$ cat src/rtl/ram_fifo_ctrl_if.sv
// rtl/ram_fifo_ctrl_if.sv - stream and RAM-port bundle for ram_fifo_ctrl
// slave is the controller's view; master is the surrounding producer/consumer/RAM.
interface ram_fifo_ctrl_if #(
   parameter int D_WIDTH = 8,
   parameter int A_WIDTH = 8
);
   logic [D_WIDTH-1:0] in_data;
   logic               in_valid;
   logic               in_ready;
   logic [D_WIDTH-1:0] out_data;
   logic               out_valid;
   logic               out_ready;
   logic [A_WIDTH:0]   count;
   logic               ram_we;
   logic [A_WIDTH-1:0] ram_address;
   logic [D_WIDTH-1:0] ram_data_in;
   logic [D_WIDTH-1:0] ram_data_out;

   modport slave (
      input  in_data,
      input  in_valid,
      output in_ready,
      output out_data,
      output out_valid,
      input  out_ready,
      output count,
      output ram_we,
      output ram_address,
      output ram_data_in,
      input  ram_data_out
   );

   modport master (
      output in_data,
      output in_valid,
      input  in_ready,
      input  out_data,
      input  out_valid,
      output out_ready,
      input  count,
      input  ram_we,
      input  ram_address,
      input  ram_data_in,
      output ram_data_out
   );
endinterface

$ cat src/rtl/ram_fifo_ctrl.sv
// rtl/ram_fifo_ctrl.sv - valid/ready FIFO over a single-port synchronous RAM
// Reads win the shared port; read data lands one cycle later into a registered output slot.
module ram_fifo_ctrl #(
   parameter int D_WIDTH = 8,
   parameter int A_WIDTH = 8
) (
   input  logic                 clk,
   input  logic                 reset_n,
   ram_fifo_ctrl_if.slave       bus
);
   localparam logic [A_WIDTH:0] FULL_LEVEL = {1'b1, {A_WIDTH{1'b0}}};

   logic [A_WIDTH-1:0] wr_ptr;
   logic [A_WIDTH-1:0] rd_ptr;
   logic [A_WIDTH:0]   mem_count;
   logic               read_pending;
   logic               out_valid_q;
   logic [D_WIDTH-1:0] out_data_q;

   logic rd_req;
   logic mem_empty;
   logic mem_full;
   logic in_ready_c;
   logic push;
   logic pop;

   assign mem_empty = (mem_count == '0);
   assign mem_full  = (mem_count == FULL_LEVEL);

   // A read may only be issued when the slot will be free by the time the data lands.
   assign rd_req = !mem_empty && !read_pending && (!out_valid_q || bus.out_ready);

   assign in_ready_c = reset_n && !rd_req && !mem_full;
   assign push       = bus.in_valid && in_ready_c;
   assign pop        = out_valid_q && bus.out_ready;

   assign bus.in_ready    = in_ready_c;
   assign bus.ram_we      = push;
   assign bus.ram_address = push ? wr_ptr : rd_ptr;
   assign bus.ram_data_in = bus.in_data;
   assign bus.out_valid   = out_valid_q;
   assign bus.out_data    = out_data_q;
   assign bus.count       = mem_count
                          + (A_WIDTH+1)'(read_pending)
                          + (A_WIDTH+1)'(out_valid_q);

   always_ff @(posedge clk or negedge reset_n) begin
      if (!reset_n) begin
         wr_ptr    <= '0;
         rd_ptr    <= '0;
         mem_count <= '0;
      end else if (rd_req) begin
         rd_ptr    <= rd_ptr + A_WIDTH'(1);
         mem_count <= mem_count - (A_WIDTH+1)'(1);
      end else if (push) begin
         wr_ptr    <= wr_ptr + A_WIDTH'(1);
         mem_count <= mem_count + (A_WIDTH+1)'(1);
      end
   end

   // A landing read takes precedence over a pop, so the slot stays valid across the handoff.
   always_ff @(posedge clk or negedge reset_n) begin
      if (!reset_n) begin
         read_pending <= 1'b0;
         out_valid_q  <= 1'b0;
         out_data_q   <= '0;
      end else begin
         read_pending <= rd_req;
         if (read_pending) begin
            out_data_q  <= bus.ram_data_out;
            out_valid_q <= 1'b1;
         end else if (pop) begin
            out_valid_q <= 1'b0;
         end
      end
   end
endmodule
$ cat src/flat_wrapper.sv
// flat-port wrapper written by rule: the top's interface ports become plain ports
module ram_fifo_ctrl_flat 
#(
   parameter int D_WIDTH = 8,
   parameter int A_WIDTH = 8
)
  (clk, reset_n, bus_in_data, bus_in_valid, bus_in_ready, bus_out_data, bus_out_valid, bus_out_ready, bus_count, bus_ram_we, bus_ram_address, bus_ram_data_in, bus_ram_data_out);
  ram_fifo_ctrl_if #(.D_WIDTH(D_WIDTH), .A_WIDTH(A_WIDTH)) bus_i ();
  input  logic clk;
  input  logic reset_n;
  input wire logic [$bits(bus_i.in_data)-1:0] bus_in_data;
  input wire logic [$bits(bus_i.in_valid)-1:0] bus_in_valid;
  output wire logic [$bits(bus_i.in_ready)-1:0] bus_in_ready;
  output wire logic [$bits(bus_i.out_data)-1:0] bus_out_data;
  output wire logic [$bits(bus_i.out_valid)-1:0] bus_out_valid;
  input wire logic [$bits(bus_i.out_ready)-1:0] bus_out_ready;
  output wire logic [$bits(bus_i.count)-1:0] bus_count;
  output wire logic [$bits(bus_i.ram_we)-1:0] bus_ram_we;
  output wire logic [$bits(bus_i.ram_address)-1:0] bus_ram_address;
  output wire logic [$bits(bus_i.ram_data_in)-1:0] bus_ram_data_in;
  input wire logic [$bits(bus_i.ram_data_out)-1:0] bus_ram_data_out;
  assign bus_i.in_data = bus_in_data;
  assign bus_i.in_valid = bus_in_valid;
  assign bus_in_ready = bus_i.in_ready;
  assign bus_out_data = bus_i.out_data;
  assign bus_out_valid = bus_i.out_valid;
  assign bus_i.out_ready = bus_out_ready;
  assign bus_count = bus_i.count;
  assign bus_ram_we = bus_i.ram_we;
  assign bus_ram_address = bus_i.ram_address;
  assign bus_ram_data_in = bus_i.ram_data_in;
  assign bus_i.ram_data_out = bus_ram_data_out;
  ram_fifo_ctrl #(.D_WIDTH(D_WIDTH), .A_WIDTH(A_WIDTH)) u_core (.clk(clk), .reset_n(reset_n), .bus(bus_i));
endmodule
$ cat config.mk
export PLATFORM = ihp-sg13g2
export DESIGN_NAME = ram_fifo_ctrl_flat
export DESIGN_NICKNAME = d
export VERILOG_FILES = /design/src/rtl/ram_fifo_ctrl_if.sv /design/src/rtl/ram_fifo_ctrl.sv /design/src/flat_wrapper.sv
export SDC_FILE = /design/constraint.sdc
export NUM_CORES = 1
export LEC_CHECK = 0
export BUFFER_PORTS_ARGS = -buffer_cell sg13g2_buf_2
export CORE_MARGIN = 25
export CORE_UTILIZATION = 54
export DETAILED_ROUTE_END_ITERATION = 10
export PLACE_DENSITY = 0.84
export SLEW_MARGIN = 20
export SYNTH_ARGS = -nofsm -noshare
export SYNTH_HDL_FRONTEND = slang
export SYNTH_SLANG_ARGS = --single-unit
$ cat constraint.sdc
create_clock -name clk -period 1.95 [get_ports clk]
set_input_delay 0.195 -clock clk [delete_from_list [all_inputs] [get_ports clk]]
set_output_delay 0.195 -clock clk [all_outputs]
set_load 0.03 [all_outputs]
==> metrics.cfg, run 1 <==
[outcome]
status=complete, no violations

[sta]
fin_crit_sh=0.9349
tns_ns=0
hold_viol_final=0
tightest_slew_ns=0.2942
drv_fanout=0
rsz0062_at_grt=false
finalSetupViolations=0
skew_ns=0.006002
relSlewSlack=0.8827
fin_crit_ns=1.823
clock.fmax_mhz=548.5
report.final.slew_viol_count=0

[global_routing]
grt_pass1_wl_um=9950
grt_antenna_before_repair=0
grt_pass1_vias=1636
grtUsageTotal=0.04923
overflow=0
grt_max_degree=9

[clock_network]
clock-sinks=35
cts_buffers=9
cts_tree=done
cts-root-buf=buf_4
hold_buffers=0
clk_pin_slew_ns=0.04
cts_max_path_buffers=2
clock_latency_ns=0.22
htree_levels=3

[critical_path]
end_kind=primary output
path_delay_family=buffers and inverters
cp_max_fo=8
cpMaxStageDelayCell=dfrbpq_1
required_ns=1.75
r2r_setup_slack_ns=0.36
worst-path-buf-inv=3
start_kind=flop
rr_worst_depth=7
cp_cell_sequence=nor4_2 > and2_1 > mux2_2 > buf_1 > buf_2 > mux2_1 > buf_2
cpPeakStageDelay_ns=0.25
cp_data_arrival_time_ns=1.63
crit_type=reg -> out
crit_cells=7
path_common_cell=buf_2

[cells_and_area]
stdcell_area_um2=4159
syn_to_final_growth_pct=9.613
drive_gt1_frac=0.2099
final_core_util=0.6309
nNetsFinal=279
final_cells=262
num-fill-cells=343
mostFrequentLayoutCells=40 x buf_2, 35 x dfrbpq_1, 25 x xnor2_1
layout_commonest_cell=buf_2
antenna_cells=0

[power_and_ir_drop]
ir_worst_vdd_mv=5.480
p_leak_nw=175.0
powerDensity_nw_per_um2=805.0

[die]
rows=21
ios=56
core_um2=6592
fp.dieH_um=133.8
dieArea_um2=17910
nWellTaps=0
die_x_um=133.8
start_util=0.5756

[drt]
drtIter0Drc=118
drc=0
dr_total_vias=1571
drtPass1Iterations=4
wl_um=6375
routed_via_density=5.996
antenna_left=0
post_drt_wl_per_cell_um=24.33

[synthesis]
synth-compound-area-share=0.06453
synth_ff_type=dfrbpq_1
synthMuxAreaShare=0.08178
synthXorXnorAreaFrac=0.1186
synth_cell_types=35
ys_seq_area_frac=0.4520
synth_comb_area_leader=simple AND/OR/NAND/NOR gates
synth_cells=210
synth_warnings=1
synth-seq-cells=35
syn_nets=230
synth-simple-area-share=0.1846
synthesis.area_um2=3794
avgSynthCellArea_um2=18.07

[placed_design]
io_buffer_count=39
place_congestion=0.5202
dp.cells=248
post_dp_cell_area_um2=3988
hpwl_um=5133

[hold_path]
hp-class=in -> async

[flow_run]
drv_cap=0

flip-flops by register name, indices dropped and copies added, names as in the netlist:
name / flops
u_core.bus.out_valid: 1
u_core.mem_count: 9
u_core.bus.out_data: 8
u_core.wr_ptr: 8
u_core.read_pending: 1
u_core.rd_ptr: 8
layer usage:
metal,vias up,track usage,wire length [µm]
Metal1,848,-,-
Metal2,697,0.1175,3336
Metal3,21,0.08292,2938
Metal4,5,0.0002588,80
Metal5,-,0,20
cells by family after synthesis:
| kind of cell | Yosys count |
|---|---|
| xor+xnor | 31 |
| flops | 35 |
| compound gates | 23 |
| simple gates | 72 |
| mux | 17 |
| buf+inv | 32 |
cell type report:
class | instances | area, µm² | area share
Multi-Input combinational cell | 143 | 1716 | 0.4127
Clock inverter | 5 | 27.22 | 0.006545
Timing Repair Buffer | 56 | 479.0 | 0.1152
Inverter | 14 | 90.72 | 0.02182
Clock buffer | 9 | 130.6 | 0.03141
Sequential cell | 35 | 1715 | 0.4123
worst register-to-register path, stage delays in order, from the launching register on:
cell	delay, ns
dfrbpq_1	0.25
nor4_2	0.17
and2_1	0.15
mux2_2	0.25
buf_1	0.17
buf_2	0.14
nor4_1	0.19
xor2_1	0.13
synth_stat cells (2+ instances only):
master,number,area share
a22oi_1,3,0.0086
xnor2_1,25,0.096
and3_1,4,0.013
dfrbpq_1,35,0.45
a21oi_1,4,0.0096
nand2_1,15,0.029
buf_2,2,0.0048
nand4_1,6,0.017
buf_1,9,0.017
or3_1,2,0.0067
inv_1,12,0.017
nor3_1,5,0.012
o21ai_1,10,0.024
nand3_1,7,0.017
nand2b_1,2,0.0048
nor4_1,3,0.0086
buf_16,2,0.024
mux2_1,16,0.077
nor2_1,8,0.015
a221oi_1,5,0.019
or4_1,2,0.0077
xor2_1,6,0.023
and2_1,9,0.022
buf_8,4,0.025
and4_1,4,0.015
where the power goes:
group / switching [mW] / internal (mW)
sequential: 0.181 / 1.39
combinational: 0.856 / 0.583
clock: 0.164 / 0.177
total: 1.20 / 2.15
worst paths after layout:
path / from / end
max: u_core.mem_count[7]$_DFFE_PN0P_ / bus_ram_address[7]
min: reset_n / u_core.bus.out_valid$_DFFE_PN0P_
max reg2reg: u_core.mem_count[7]$_DFFE_PN0P_ / u_core.wr_ptr[7]$_DFFE_PN0P_
min reg2reg: u_core.rd_ptr[7]$_DFFE_PN0P_ / u_core.rd_ptr[7]$_DFFE_PN0P_
max in group asynchronous: reset_n / u_core.wr_ptr[6]$_DFFE_PN0P_
min in group clk: bus_ram_data_out[7] / u_core.bus.out_data[7]$_DFFE_PN0P_
what timing repair did:
item | 4_1_cts | 5_1_grt
setup buffers | 0 | 0
endpoints found under the setup margin | 0 | 2
resized for setup | 0 | 2
metrics by stage:
stage	setup WS (ns)	hold WS [ns]	total power, mW
6_report	0.1270	0.1738	3.348
3_3_place_gp	0.3245	0.2668	3.012
4_1_cts	0.01509	0.1648	3.377
5_1_grt	0.01737	0.1569	3.556
3_5_place_dp	0.2615	0.2715	3.028
2_1_floorplan	0.4684	0.2556	2.683
Power figures use the tool's default switching activity.
==> run 2: changes to the inputs <==
--- a/config.mk
+++ b/config.mk
@@ -6,11 +6,11 @@
 export NUM_CORES = 1
 export LEC_CHECK = 0
 export BUFFER_PORTS_ARGS = -buffer_cell sg13g2_buf_2
+export CORE_ASPECT_RATIO = 0.5
 export CORE_MARGIN = 25
-export CORE_UTILIZATION = 54
+export CORE_UTILIZATION = 35
 export DETAILED_ROUTE_END_ITERATION = 10
-export PLACE_DENSITY = 0.84
-export SLEW_MARGIN = 20
+export PLACE_DENSITY = 0.59
 export SYNTH_ARGS = -nofsm -noshare
 export SYNTH_HDL_FRONTEND = slang
 export SYNTH_SLANG_ARGS = --single-unit
==> run 2 against run 1 <==
  * Setup slack improved by 0.12 ns
  * Critical path type unchanged
  * Largest cell class unchanged
  * Final cell count increased by 0.76%
  * Sequential share of layout area decreased by 0.91 points
  * Clock skew decreased by 0.0039 ns
  * Sequential power about the same
  * Critical path depth unchanged
==> metrics.cfg, run 2 (synthesis gave the netlist of run 1 again) <==
[cells_and_area]
layout_commonest_cell=buf_2  ; unchanged
largest_register=u_core.mem_count  ; unchanged
antenna_cells=0  ; unchanged
syn_to_final_growth_pct=12.10  ; was 9.613%
mostFrequentLayoutCells=39 x buf_2, 35 x dfrbpq_1, 25 x xnor2_1  ; was 40 x buf_2, 35 x dfrbpq_1, 25 x xnor2_1
largest_reg_flops=9  ; unchanged
nNetsFinal=281  ; was 279
drive_gt1_frac=0.2045  ; was 0.2099

[global_routing]
busiest_layer=Metal2  ; unchanged
grtUsagemetal3=0.06122  ; was 0.08292
grt_pass1_wl_um=11170  ; was 9950 µm
grt_pass1_vias=1728  ; was 1636
use_metal2=0.1025  ; was 0.1175
metal4_usage=0  ; was 0.0002588
grtUsageTotal=0.03976  ; was 0.04923
grt_max_degree=9  ; unchanged
overflow=0  ; unchanged
grt_antenna_before_repair=0  ; unchanged

[sta]
skew_ns=0.002102  ; was 0.006002 ns
finalSetupViolations=0  ; unchanged
drv_fanout=0  ; unchanged
fin_crit_sh=0.8713  ; was 0.9349
rsz0062_at_grt=false  ; unchanged
tightest_slew_ns=0.2770  ; was 0.2942 ns
tns_ns=0  ; unchanged
fin_crit_ns=1.699  ; was 1.823 ns
layout_setup_ws_ns=0.2510  ; was 0.1270 ns
hold_viol_final=0  ; unchanged
report.final.slew_viol_count=0  ; unchanged
relSlewSlack=0.8895  ; was 0.8827
clock.fmax_mhz=588.6  ; was 548.5 MHz

[critical_path]
cp_max_fo=8  ; unchanged
end_kind=primary output  ; unchanged
required_ns=1.75  ; about the same
r2r_setup_slack_ns=0.41  ; was 0.36 ns
r2r-start=u_core.bus.out_valid$_DFFE_PN0P_  ; was u_core.mem_count[7]$_DFFE_PN0P_
cp_data_arrival_time_ns=1.50  ; was 1.63 ns
start_kind=flop  ; unchanged
crit_type=reg -> out  ; unchanged
critPathLaunch=u_core.bus.out_valid$_DFFE_PN0P_  ; was u_core.mem_count[7]$_DFFE_PN0P_

[flow_run]
drv_cap=0  ; unchanged

[die]
fp.dieH_um=123.6  ; was 133.8 µm
ios=56  ; unchanged
nWellTaps=0  ; unchanged
dieArea_um2=24380  ; was 17910 µm²
core_um2=10510  ; was 6592 µm²
start_util=0.3608  ; was 0.5756
die_x_um=197.2  ; was 133.8 µm
rows=19  ; was 21

[drt]
dr_total_vias=1594  ; was 1571
antenna_left=0  ; unchanged
routed_via_density=6.038  ; was 5.996
drc=0  ; unchanged
wl_um=6858  ; was 6375 µm
drtPass1Iterations=4  ; unchanged
drtIter0Drc=124  ; was 118
post_drt_wl_per_cell_um=25.98  ; was 24.33 µm

[clock_network]
clk_pin_slew_ns=0.03  ; was 0.04 ns
htree_levels=3  ; unchanged
hold_buffers=0  ; unchanged
clock-sinks=35  ; unchanged
cts_max_path_buffers=2  ; unchanged
cts_buffers=9  ; unchanged
cts-root-buf=buf_8  ; was buf_4
clock_latency_ns=0.17  ; was 0.22 ns
cts_tree=done  ; unchanged

[hold_path]
hp-class=in -> reg  ; was in -> async
hp-start=bus_ram_data_out[4]

[outcome]
status=complete, no violations  ; unchanged

[placed_design]
hpwl_um=5440  ; was 5133 µm
place_congestion=0.4782  ; was 0.5202
post-place-ws_ns=0.3202  ; was 0.2615 ns
io_buffer_count=39  ; unchanged

[power_and_ir_drop]
ir_worst_vdd_mv=7.339  ; was 5.480 mV
powerDensity_nw_per_um2=837.1  ; was 805.0 nW/µm²
p_leak_nw=415.4  ; was 175.0 nW

## run 2: cell count changes in the layout (fill, tap and decap cells not counted)
| cell | delta |
|---|---|
| buf_1 | +3 |
| buf_2 | -1 |
| buf_4 | -9 |
| buf_8 | +9 |
## run 2: power by group
group / switching, mW / total [mW] / internal (mW)
logic: 0.861 / 1.45 / 0.584
clock network: 0.198 / 0.544 / 0.346
registers: 0.181 / 1.57 / 1.39
## run 2: metal layers
layer   wire length, µm  up-vias
Metal5                0        -
Metal4              116        0
Metal3             3007       25
Metal2             3734      720
Metal1                -      849
## run 2: worst max-delay path, stage by stage (launching register included)
cell,delay [ns]
dfrbpq_1,0.25
nor2b_1,0.28
o21ai_1,0.10
mux2_2,0.24
inv_8,0.05
buf_1,0.17
buf_1,0.12
buf_2,0.12
## run 2: metrics by stage
step / instances / util / instance area, µm² / hold slack [ns] / total power, mW
3_3_place_gp: 250 / 0.3807 / 4003 / 0.2663 / 3.033
6_report: 264 / 0.4045 / 4253 / 0.2188 / 3.560
2_1_floorplan: 210 / - / 3794 / 0.2556 / 2.683
3_5_place_dp: 250 / 0.3807 / 4003 / 0.2693 / 3.047
5_1_grt: 264 / 0.4045 / 4253 / 0.2099 / 3.789
4_1_cts: 264 / 0.4035 / 4242 / 0.2098 / 3.608
## run 2: timing repair
action | in CTS | in global routing
endpoints found under the setup margin | 0 | 2
setup buffers | 0 | 0
gates resized for setup | 0 | 1
## run 2: cell type report
class,count,area [µm²]
multi-input combinational,143,1716
inverter,14,90.72
clock inverter,5,27.22
sequential,35,1715
clock buffer,9,212.3
fill,652,6261
timing repair buffer,58,491.7
## run 2: final timing paths
path / end / cells after the start
max in group asynchronous: u_core.rd_ptr[1]$_DFFE_PN0P_ / 5
min in group asynchronous: u_core.bus.out_data[3]$_DFFE_PN0P_ / 2
setup / recovery: bus_ram_we / 7
setup reg to reg: u_core.mem_count[7]$_DFFE_PN0P_ / 7
hold reg to reg: u_core.rd_ptr[7]$_DFFE_PN0P_ / 1
hold / removal: u_core.bus.out_data[4]$_DFFE_PN0P_ / 2
==> run 3: changes to the inputs <==
--- a/config.mk
+++ b/config.mk
@@ -6,11 +6,12 @@
 export NUM_CORES = 1
 export LEC_CHECK = 0
 export BUFFER_PORTS_ARGS = -buffer_cell sg13g2_buf_2
-export CORE_ASPECT_RATIO = 0.5
 export CORE_MARGIN = 25
 export CORE_UTILIZATION = 35
+export CTS_BUF_LIST = sg13g2_buf_4 sg13g2_buf_8
 export DETAILED_ROUTE_END_ITERATION = 10
 export PLACE_DENSITY = 0.59
+export RECOVER_POWER = 100
 export SYNTH_ARGS = -nofsm -noshare
 export SYNTH_HDL_FRONTEND = slang
 export SYNTH_SLANG_ARGS = --single-unit
==> run 3 against run 2 <==
  * Non-clock buffer count is 1 lower
  * Final cell count is 0.38% lower
  * Highest routed layer unchanged
  * Global-route usage is 0.33 points higher
  * Total power is 7.5% lower
  * Sequential share of layout area is 1.5 points higher
==> metrics.cfg, run 3 (synthesis gave the netlist of run 1 again) <==
[drt]
drtIter0Drc=70  ; was 124
post_drt_wl_per_cell_um=26.77  ; was 25.98 µm
dr_wl_metal3_um=3135  ; was 3007 µm
wl_metal4_um=156  ; was 116 µm
drc=0  ; unchanged
antenna_left=0  ; unchanged
dr_total_vias=1594  ; unchanged
wl_um=7040  ; was 6858 µm
routed_via_density=6.061  ; was 6.038
drt-metal2-wl_um=3748  ; was 3734 µm
drtPass1Iterations=4  ; unchanged

[sta]
relSlewSlack=0.8849  ; was 0.8895
report.final.slew_viol_count=0  ; unchanged
clock.fmax_mhz=553.9  ; was 588.6 MHz
tns_ns=0  ; unchanged
hold_viol_final=0  ; unchanged
rsz0062_at_grt=false  ; unchanged
fin_crit_ns=1.805  ; was 1.699 ns
finalSetupViolations=0  ; unchanged
tightest_slew_ns=0.2886  ; was 0.2770 ns
skew_ns=0.003456  ; was 0.002102 ns
fin_crit_sh=0.9259  ; was 0.8713
drv_fanout=0  ; unchanged

[clock_network]
htree_levels=3  ; unchanged
clock-sinks=35  ; unchanged
clock_latency_ns=0.22  ; was 0.17 ns
cts-root-buf=buf_4  ; was buf_8
cts_buffers=9  ; unchanged
clk_pin_slew_ns=0.04  ; was 0.03 ns
cts_max_path_buffers=2  ; unchanged
cts_resized=0  ; unchanged
postCtsSetupRepairBufs=0  ; unchanged
cts_tree=done  ; unchanged
hold_buffers=0  ; unchanged

[placed_design]
post_dp_cell_area_um2=3995  ; was 4003 µm²
place_congestion=0.5166  ; was 0.4782
io_buffer_count=39  ; unchanged
hpwl_um=5498  ; was 5440 µm

[critical_path]
end_kind=primary output  ; unchanged
start_kind=flop  ; unchanged
cp_max_fo=8  ; unchanged
required_ns=1.75  ; about the same
crit_type=reg -> out  ; unchanged
cp_data_arrival_time_ns=1.61  ; was 1.50 ns

[power_and_ir_drop]
powerDensity_nw_per_um2=803.1  ; was 837.1 nW/µm²
ir_worst_vdd_mv=4.192  ; was 7.339 mV
p_leak_nw=411.5  ; was 415.4 nW

[global_routing]
grt_pass1_wl_um=11280  ; was 11170 µm
grt_pass1_vias=1740  ; was 1728
grt_max_degree=9  ; unchanged
grtUsageTotal=0.04311  ; was 0.03976
overflow=0  ; unchanged
grt_antenna_before_repair=0  ; unchanged

[hold_path]
hp-class=in -> reg  ; unchanged

[die]
rows=27  ; was 19
ios=56  ; unchanged
die_x_um=154.1  ; was 197.2 µm
core_um2=10530  ; was 10510 µm²
nWellTaps=0  ; unchanged
start_util=0.3602  ; was 0.3608
fp.dieH_um=154.1  ; was 123.6 µm
dieArea_um2=23750  ; was 24380 µm²

[cells_and_area]
largest_register=u_core.mem_count  ; unchanged
nNetsFinal=280  ; was 281
largest_reg_flops=9  ; unchanged
num-fill-cells=700  ; was 652
mostFrequentLayoutCells=38 x buf_1, 35 x dfrbpq_1, 25 x xnor2_1  ; was 39 x buf_2, 35 x dfrbpq_1, 25 x xnor2_1
seq_area_um2=1715  ; unchanged
layout_commonest_cell=buf_1  ; was buf_2
drive_gt1_frac=0.1141  ; was 0.2045
stdcell_area_um2=4101  ; was 4253 µm²
multiInputGateArea_um2=1691  ; was 1716 µm²
antenna_cells=0  ; unchanged
syn_to_final_growth_pct=8.082  ; was 12.10%

[outcome]
status=complete, no violations  ; unchanged

[flow_run]
drv_cap=0  ; unchanged

==> run 3: cell types whose count changed in the layout (fill, tap and decap cells not counted), sizes merged <==
cell	change
buf	-1
==> run 3: where the power goes <==
part | internal, mW | switching (mW)
clock | 0.176 | 0.167
combinational | 0.529 | 0.855
sequential | 1.39 | 0.178
total | 2.09 | 1.20
==> run 3: critical path, stage by stage (launching register included) <==
cell	delay, ns
dfrbpq_1	0.24
nor4_1	0.23
and2_1	0.17
mux2_2	0.26
buf_1	0.20
mux2_1	0.17
buf_2	0.12
==> run 3: cell type report <==
cell class | count | share of cell area
Inverter | 14 | 0.02168
Multi-Input combinational cell | 143 | 0.4124
Timing Repair Buffer | 57 | 0.1093
Clock buffer | 9 | 0.03186
Sequential cell | 35 | 0.4181
Clock inverter | 5 | 0.006637
==> run 3: routing by layer <==
metal   share of wire  vias up  track usage
Metal2           0.53      711       0.1097
Metal1              -      855            -
Metal4          0.022        0            0
Metal3           0.45       28      0.06753
Metal5              0        -            0
==> run 3: per-stage QoR <==
| stage | util | total power, mW | hold slack [ns] | setup WS, ns | instances |
|---|---|---|---|---|---|
| 3_3_place_gp | 0.3793 | 3.039 | 0.2690 | 0.3983 | 249 |
| 6_report | 0.3893 | 3.293 | 0.1614 | 0.1445 | 263 |
| 4_1_cts | 0.3943 | 3.404 | 0.1515 | 0.1283 | 263 |
| 5_1_grt | 0.3893 | 3.520 | 0.1377 | 0.007086 | 263 |
| 3_5_place_dp | 0.3793 | 3.045 | 0.2691 | 0.3860 | 249 |
| 2_1_floorplan | - | 2.683 | 0.2556 | 0.4684 | 210 |
==> run 3: final timing paths <==
path / from / cells after the start / slack [ns] / end
max: u_core.mem_count[7]$_DFFE_PN0P_ / 6 / 0.14 / bus_ram_address[1]
min: bus_ram_data_out[2] / 2 / 0.16 / u_core.bus.out_data[2]$_DFFE_PN0P_
min reg2reg: u_core.rd_ptr[7]$_DFFE_PN0P_ / 1 / 0.28 / u_core.rd_ptr[7]$_DFFE_PN0P_
max in group asynchronous: reset_n / 3 / 1.20 / u_core.mem_count[0]$_DFFE_PN0P_
min in group asynchronous: reset_n / 2 / 0.45 / u_core.bus.out_valid$_DFFE_PN0P_
max reg2reg: u_core.mem_count[3]$_DFFE_PN0P_ / 7 / 0.33 / u_core.mem_count[2]$_DFFE_PN0P_
